<file path="config.mk">
export PLATFORM = asap7
export DESIGN_NAME = rf_mp
export DESIGN_NICKNAME = d
export VERILOG_FILES = /design/src/rtl/rf_mp.sv
export SDC_FILE = /design/constraint.sdc
export NUM_CORES = 2
export LEC_CHECK = 0
export ABC_CLOCK_PERIOD_IN_PS = 310
export BUFFER_PORTS_ARGS = -buffer_cell BUFx2_ASAP7_75t_R
export CORE_ASPECT_RATIO = 1.25
export CORE_MARGIN = 2
export CORE_UTILIZATION = 51
export CORNER = BC
export DETAILED_ROUTE_END_ITERATION = 10
export GPL_ROUTABILITY_DRIVEN = 0
export GPL_TIMING_DRIVEN = 1
export PLACE_DENSITY = 0.7
export SKIP_CTS_REPAIR_TIMING = 1
export SLEW_MARGIN = 5
export SYNTH_ARGS = -nofsm -noshare
export SYNTH_HDL_FRONTEND = slang
export SYNTH_SLANG_ARGS = --single-unit
</file>
<file path="constraint.sdc">
# times in ps, capacitances in fF
create_clock -name clk -period 310 [get_ports clk]
set_input_delay 62 -clock clk [delete_from_list [all_inputs] [get_ports clk]]
set_output_delay 62 -clock clk [all_outputs]
set_load 2 [all_outputs]
</file>
<file path="src/rtl/rf_mp.sv">
// rf_mp -- parameterised multi-port integer register file.
//
// Provides NUM_READ_PORTS combinational read ports, with optional same-cycle
// write-to-read bypass. It also provides NUM_WRITE_PORTS write ports. When
// several ports write one address, the highest-index port wins. A per-register
// busy scoreboard lets issue reserve a destination and writeback release it.
//
// Ports:
//   clk            clock; all state updates on the rising edge
//   arst_n         active-low reset, sampled on the rising edge of clk
//   wr_en_in       per-port write enable
//   wr_addr_in     write addresses, port k in slice k
//   wr_data_in     write data, port k in slice k
//   rs_addr_in     read addresses, port i in slice i
//   rs_data_out    read data, port i in slice i
//   rs_busy_out    busy bit of each addressed register
//   rsv_en_in      reserve a destination register this cycle
//   rsv_addr_in    register to mark busy
//   busy_vec_out   full scoreboard
//
// Handshake: none. Writes and reservations are single-cycle strobes with no
// backpressure. Reads are purely combinational and carry no valid/ready.
module rf_mp #(
   parameter int DATA_WIDTH      = 32,
   parameter int NUM_REGISTERS   = 32,
   parameter int NUM_READ_PORTS  = 2,
   parameter int NUM_WRITE_PORTS = 1,
   parameter int ZERO_REG        = 1,
   parameter int BYPASS          = 1,
   localparam int ADDR_WIDTH     = $clog2(NUM_REGISTERS)
) (
   input  logic                                  clk,
   input  logic                                  arst_n,
   input  logic [NUM_WRITE_PORTS-1:0]            wr_en_in,
   input  logic [NUM_WRITE_PORTS*ADDR_WIDTH-1:0] wr_addr_in,
   input  logic [NUM_WRITE_PORTS*DATA_WIDTH-1:0] wr_data_in,
   input  logic [NUM_READ_PORTS*ADDR_WIDTH-1:0]  rs_addr_in,
   output logic [NUM_READ_PORTS*DATA_WIDTH-1:0]  rs_data_out,
   output logic [NUM_READ_PORTS-1:0]             rs_busy_out,
   input  logic                                  rsv_en_in,
   input  logic [ADDR_WIDTH-1:0]                 rsv_addr_in,
   output logic [NUM_REGISTERS-1:0]              busy_vec_out
);

   logic [DATA_WIDTH-1:0]      regs [NUM_REGISTERS];
   logic [NUM_REGISTERS-1:0]   busy;
   logic [NUM_REGISTERS-1:0]   busy_nxt;
   logic [NUM_WRITE_PORTS-1:0] wr_ok;
   logic                       rsv_ok;

   // A write port is effective only if enabled and not aimed at the
   // hardwired zero register. Everything downstream uses this qualified view.
   always_comb begin
      wr_ok = '0;
      for (int k = 0; k < NUM_WRITE_PORTS; k++) begin
         wr_ok[k] = wr_en_in[k] &&
                    !((ZERO_REG != 0) && (wr_addr_in[k*ADDR_WIDTH +: ADDR_WIDTH] == '0));
      end
      rsv_ok = rsv_en_in && !((ZERO_REG != 0) && (rsv_addr_in == '0));
   end

   // Ascending port order means the last assignment, the highest-index port,
   // wins on an address collision.
   always_ff @(posedge clk) begin
      if (!arst_n) begin
         for (int r = 0; r < NUM_REGISTERS; r++) begin
            regs[r] <= '0;
         end
      end else begin
         for (int k = 0; k < NUM_WRITE_PORTS; k++) begin
            if (wr_ok[k]) begin
               regs[wr_addr_in[k*ADDR_WIDTH +: ADDR_WIDTH]] <= wr_data_in[k*DATA_WIDTH +: DATA_WIDTH];
            end
         end
      end
   end

   // Writeback releases are applied first and the reservation last. A
   // same-cycle reserve/write pair therefore leaves the register busy, because
   // the reservation belongs to the younger instruction.
   always_comb begin
      busy_nxt = busy;
      for (int k = 0; k < NUM_WRITE_PORTS; k++) begin
         if (wr_ok[k]) begin
            busy_nxt[wr_addr_in[k*ADDR_WIDTH +: ADDR_WIDTH]] = 1'b0;
         end
      end
      if (rsv_ok) begin
         busy_nxt[rsv_addr_in] = 1'b1;
      end
      if (ZERO_REG != 0) begin
         busy_nxt[0] = 1'b0;
      end
   end

   always_ff @(posedge clk) begin
      if (!arst_n) begin
         busy <= '0;
      end else begin
         busy <= busy_nxt;
      end
   end

   assign busy_vec_out = busy;

   // Read ports work as follows:
   //   1. Start from the stored value.
   //   2. Override it with any matching in-flight write, the highest port last.
   //      A register being written this cycle is reported not busy.
   //   3. Force the zero register to zero.
   //   4. Force all read outputs to zero while reset is held low.
   always_comb begin
      rs_data_out = '0;
      rs_busy_out = '0;
      for (int i = 0; i < NUM_READ_PORTS; i++) begin
         logic [ADDR_WIDTH-1:0] ra;
         logic [DATA_WIDTH-1:0] rd;
         logic                  rb;
         ra = rs_addr_in[i*ADDR_WIDTH +: ADDR_WIDTH];
         rd = regs[ra];
         rb = busy[ra];
         if (BYPASS != 0) begin
            for (int k = 0; k < NUM_WRITE_PORTS; k++) begin
               if (wr_ok[k] && (wr_addr_in[k*ADDR_WIDTH +: ADDR_WIDTH] == ra)) begin
                  rd = wr_data_in[k*DATA_WIDTH +: DATA_WIDTH];
                  rb = 1'b0;
               end
            end
         end
         if ((ZERO_REG != 0) && (ra == '0)) begin
            rd = '0;
            rb = 1'b0;
         end
         if (!arst_n) begin
            rd = '0;
            rb = 1'b0;
         end
         rs_data_out[i*DATA_WIDTH +: DATA_WIDTH] = rd;
         rs_busy_out[i] = rb;
      end
   end

endmodule

</file>
==> impl_metrics.py <==
metrics = {
    "sta": {
        "min_period_ps": 357,
        "hold_viol_final": 0,
        "rsz0062_at_grt": "true",
        "min_period_over_period_pct": 115,
        "slew_viol_final": 0,
        "fin_ws_ps": -46.6,
        "max_freq_ghz": 2.80,
        "worstMarginPinSlew_ps": 255,
        "maxSlewHeadroom_pct": 20.2,
        "skew_ps": 0,
        "finalSetupViolations": 66,
    },
    "synth": {
        "ys_warn_count": 1,
        "yosysMostFrequentCell": "DFFHQNx1",
        "async_reset_ff_share_pct": 0,
        "synth_seq_area_share_pct": 35.3,
        "syn_area_per_cell_um2": 0.121,
        "synth_area_leaders": "DFFHQNx1, AO22x1, OA211x2",
        "synth_top_area_share_pct": 35.3,
        "synthesis.nets": 7028,
        "ys_types": 38,
        "synth_common_cells": "DFFHQNx1, INVx1, AO22x1",
        "synth_flop_cell": "DFFHQNx1",
        "ys_seq_elements": 1023,
        "syn_area_um2": 844,
        "synthCells": 6972,
        "yosys.area.top_type": "DFFHQNx1",
    },
    "placed_design": {
        "dp_cells": 7471,
        "hpwl_um": 20800,
        "dpl_cell_area_um2": 883,
        "io_buffer_count": 152,
    },
    "worst_setup_path": {
        "worstRegToRegCells": 4,
        "cp_slowest_cell": "OR3x1",
        "endpoint_kind": "output port",
        "ff2ff_setup_slack_ps": 198,
        "path_class": "input port to output port",
        "arrival_ps": 295,
        "start_kind": "input port",
        "cp_data_required_time_ps": 248,
        "reg2reg_to": "busy_vec_out[15]",
        "crit_path_max_incr_delay_ps": 28,
        "worstPathCellList": "BUFx12f -> BUFx6f -> INVx6 -> BUFx12f -> AND3x4 -> BUFx6f -> AO32x1 -> OA222x2 -> OR3x1 -> AO32x1 -> BUFx3",
        "worstPathMaxFanout": 7,
        "r2r_start": "busy_vec_out[15]",
    },
    "worst_hold_path": {
        "hold_start": "rsv_addr_in[0]",
        "holdPathStages": 2,
        "hold_end": "busy_vec_out[31]",
        "worstHoldPathType": "input port to register",
    },
    "drt": {
        "antenna_left": 0,
        "drc": 0,
        "via_per_inst": 9.68,
        "vias": 74979,
        "drt_first_pass_iters": 6,
        "drtIter0Drc": 2150,
        "wire_per_inst_um": 4.02,
        "drt_wl_total_um": 31100,
    },
    "job": {
        "drv_cap": 0,
    },
    "power_and_ir_drop": {
        "total_power_uw": 11800,
        "p_per_area_nw_per_um2": 12400,
        "vdd_drop_max_mv": 7.93,
        "p_leak_uw": 0.654,
    },
    "final_layout": {
        "finalNetCount": 7343,
        "syn_to_final_growth_pct": 13.0,
        "design_area_um2": 954,
        "post-route-util_pct": 58.3,
        "final_layout_size_suffix_gt1_share_pct": 31.6,
        "diodes": 0,
        "finalNonFillerCells": 7746,
        "fill_cells": 8347,
    },
    "outcome": {
        "violations": "negative setup slack",
        "status": "complete, but fails checks",
    },
    "grt": {
        "busiest_layer": "M3",
        "m4_usage_pct": 5.71,
        "grt_start_max_net_pins": 185,
        "grt_usage_pct": 17.1,
        "globalRoutem3Util_pct": 36.5,
        "grt_pass1_wl_um": 40900,
        "overflow": 0,
        "grt_pass1_vias": 60830,
        "use_m2_pct": 35.8,
    },
    "clock_tree": {
        "cts.sinks": 1023,
        "clk_pin_slew_worst_paths_ps": 16,
        "cts_buffer_depth": 3,
        "ctsRootBufferMaster": "BUFx16f",
        "numCtsBuffers": 52,
        "htreeDepth": 2,
        "cts_tree": "built",
        "clock_latency_ps": 77,
    },
    "die": {
        "num_io_pins": 154,
        "die_w_um": 40.4,
        "initial_core_util_pct": 51.6,
        "die-area_um2": 2000,
        "core_um2": 1640,
        "die_y_um": 49.5,
        "rows": 167,
    },
}
## where the power goes
| part | switching, uW | internal [uW] |
|---|---|---|
| registers | 30.9 | 5020 |
| logic | 1120 | 996 |
| clock network | 1890 | 2760 |
## critical path, delay by kind of cell
kind                   cells  cell delay [ps]
buffers and inverters      6               82
AOI/OAI and AO/OA          3               74
and+or+nand+nor            2               48
## per-stage QoR
| stage | worst slack, ps | setup TNS (ps) | hold slack, ps |
|---|---|---|---|
| floorplan | 12.2 | 0 | 45.7 |
| global placement | -45.3 | -2380 | 46.8 |
| detailed placement | -45.0 | -2357 | 47.0 |
| CTS | -46.1 | -2405 | -13.0 |
| global route | -43.6 | -2191 | 3.76 |
| finish | -46.6 | -2311 | 9.09 |
## metal layers
metal  part of all wire, %  wire (um)
M2                      27       8520
M3                      50      15400
M4                      18       5470
M5                     5.2       1610
M6                    0.17         54
M7                    0.20         61
## cells by family after synthesis
| kind of cell | Yosys count | share of synthesized area (%) |
|---|---|---|
| AND/OR/NAND/NOR | 1712 | 18.0 |
| XOR/XNOR | 10 | 0.190 |
| AO/OA/AOI/OAI | 2505 | 34.7 |
| flip-flops | 1023 | 35.3 |
| other | 1 | 0.00518 |
| buffers and inverters | 1721 | 11.8 |
## flip-flops by register name, indices dropped and copies added, names as in the netlist
register,cells
regs,992
busy_vec_out,31
## worst max-delay path by stage
stage             startpoint         endpoint  slack, ps  cells past startpoint
6_report       rs_addr_in[0]   rs_data_out[9]        -47                     11
5_1_grt        rs_addr_in[0]   rs_data_out[9]        -44                     11
4_1_cts        rs_addr_in[5]  rs_data_out[61]        -46                     10
3_5_place_dp   rs_addr_in[5]  rs_data_out[61]        -45                     10
3_3_place_gp   rs_addr_in[5]  rs_data_out[61]        -45                     10
2_1_floorplan  wr_addr_in[0]  rs_data_out[22]         12                      8
## cell usage in the layout, fill, tap and decap left out, types with 84 or more instances in the layout
cell / count
NAND2x1: 751
BUFx3: 508
OA211x2: 721
OA21x2: 118
BUFx6f: 217
BUFx12f: 117
AND3x1: 227
BUFx2: 100
DFFHQNx1: 1023
NOR2x1: 91
INVx1: 984
AO21x1: 573
AO22x1: 792
OR3x1: 227
AND2x2: 251
AO32x1: 87
AOI22x1: 84
## final cells by class
class	count	area, um^2	share of cell area, %
multi-input cells	4228	450	47.2
flip-flops and latches	1023	298	31.3
repair buffers	987	120	12.6
inverters	994	43.9	4.60
clock buffers	87	28.7	3.01
well taps	418	12.2	1.28
clock inverters	8	0.773	0.0810
tie cells	1	0.0437	0.00459
Power figures use the tool's default switching activity.
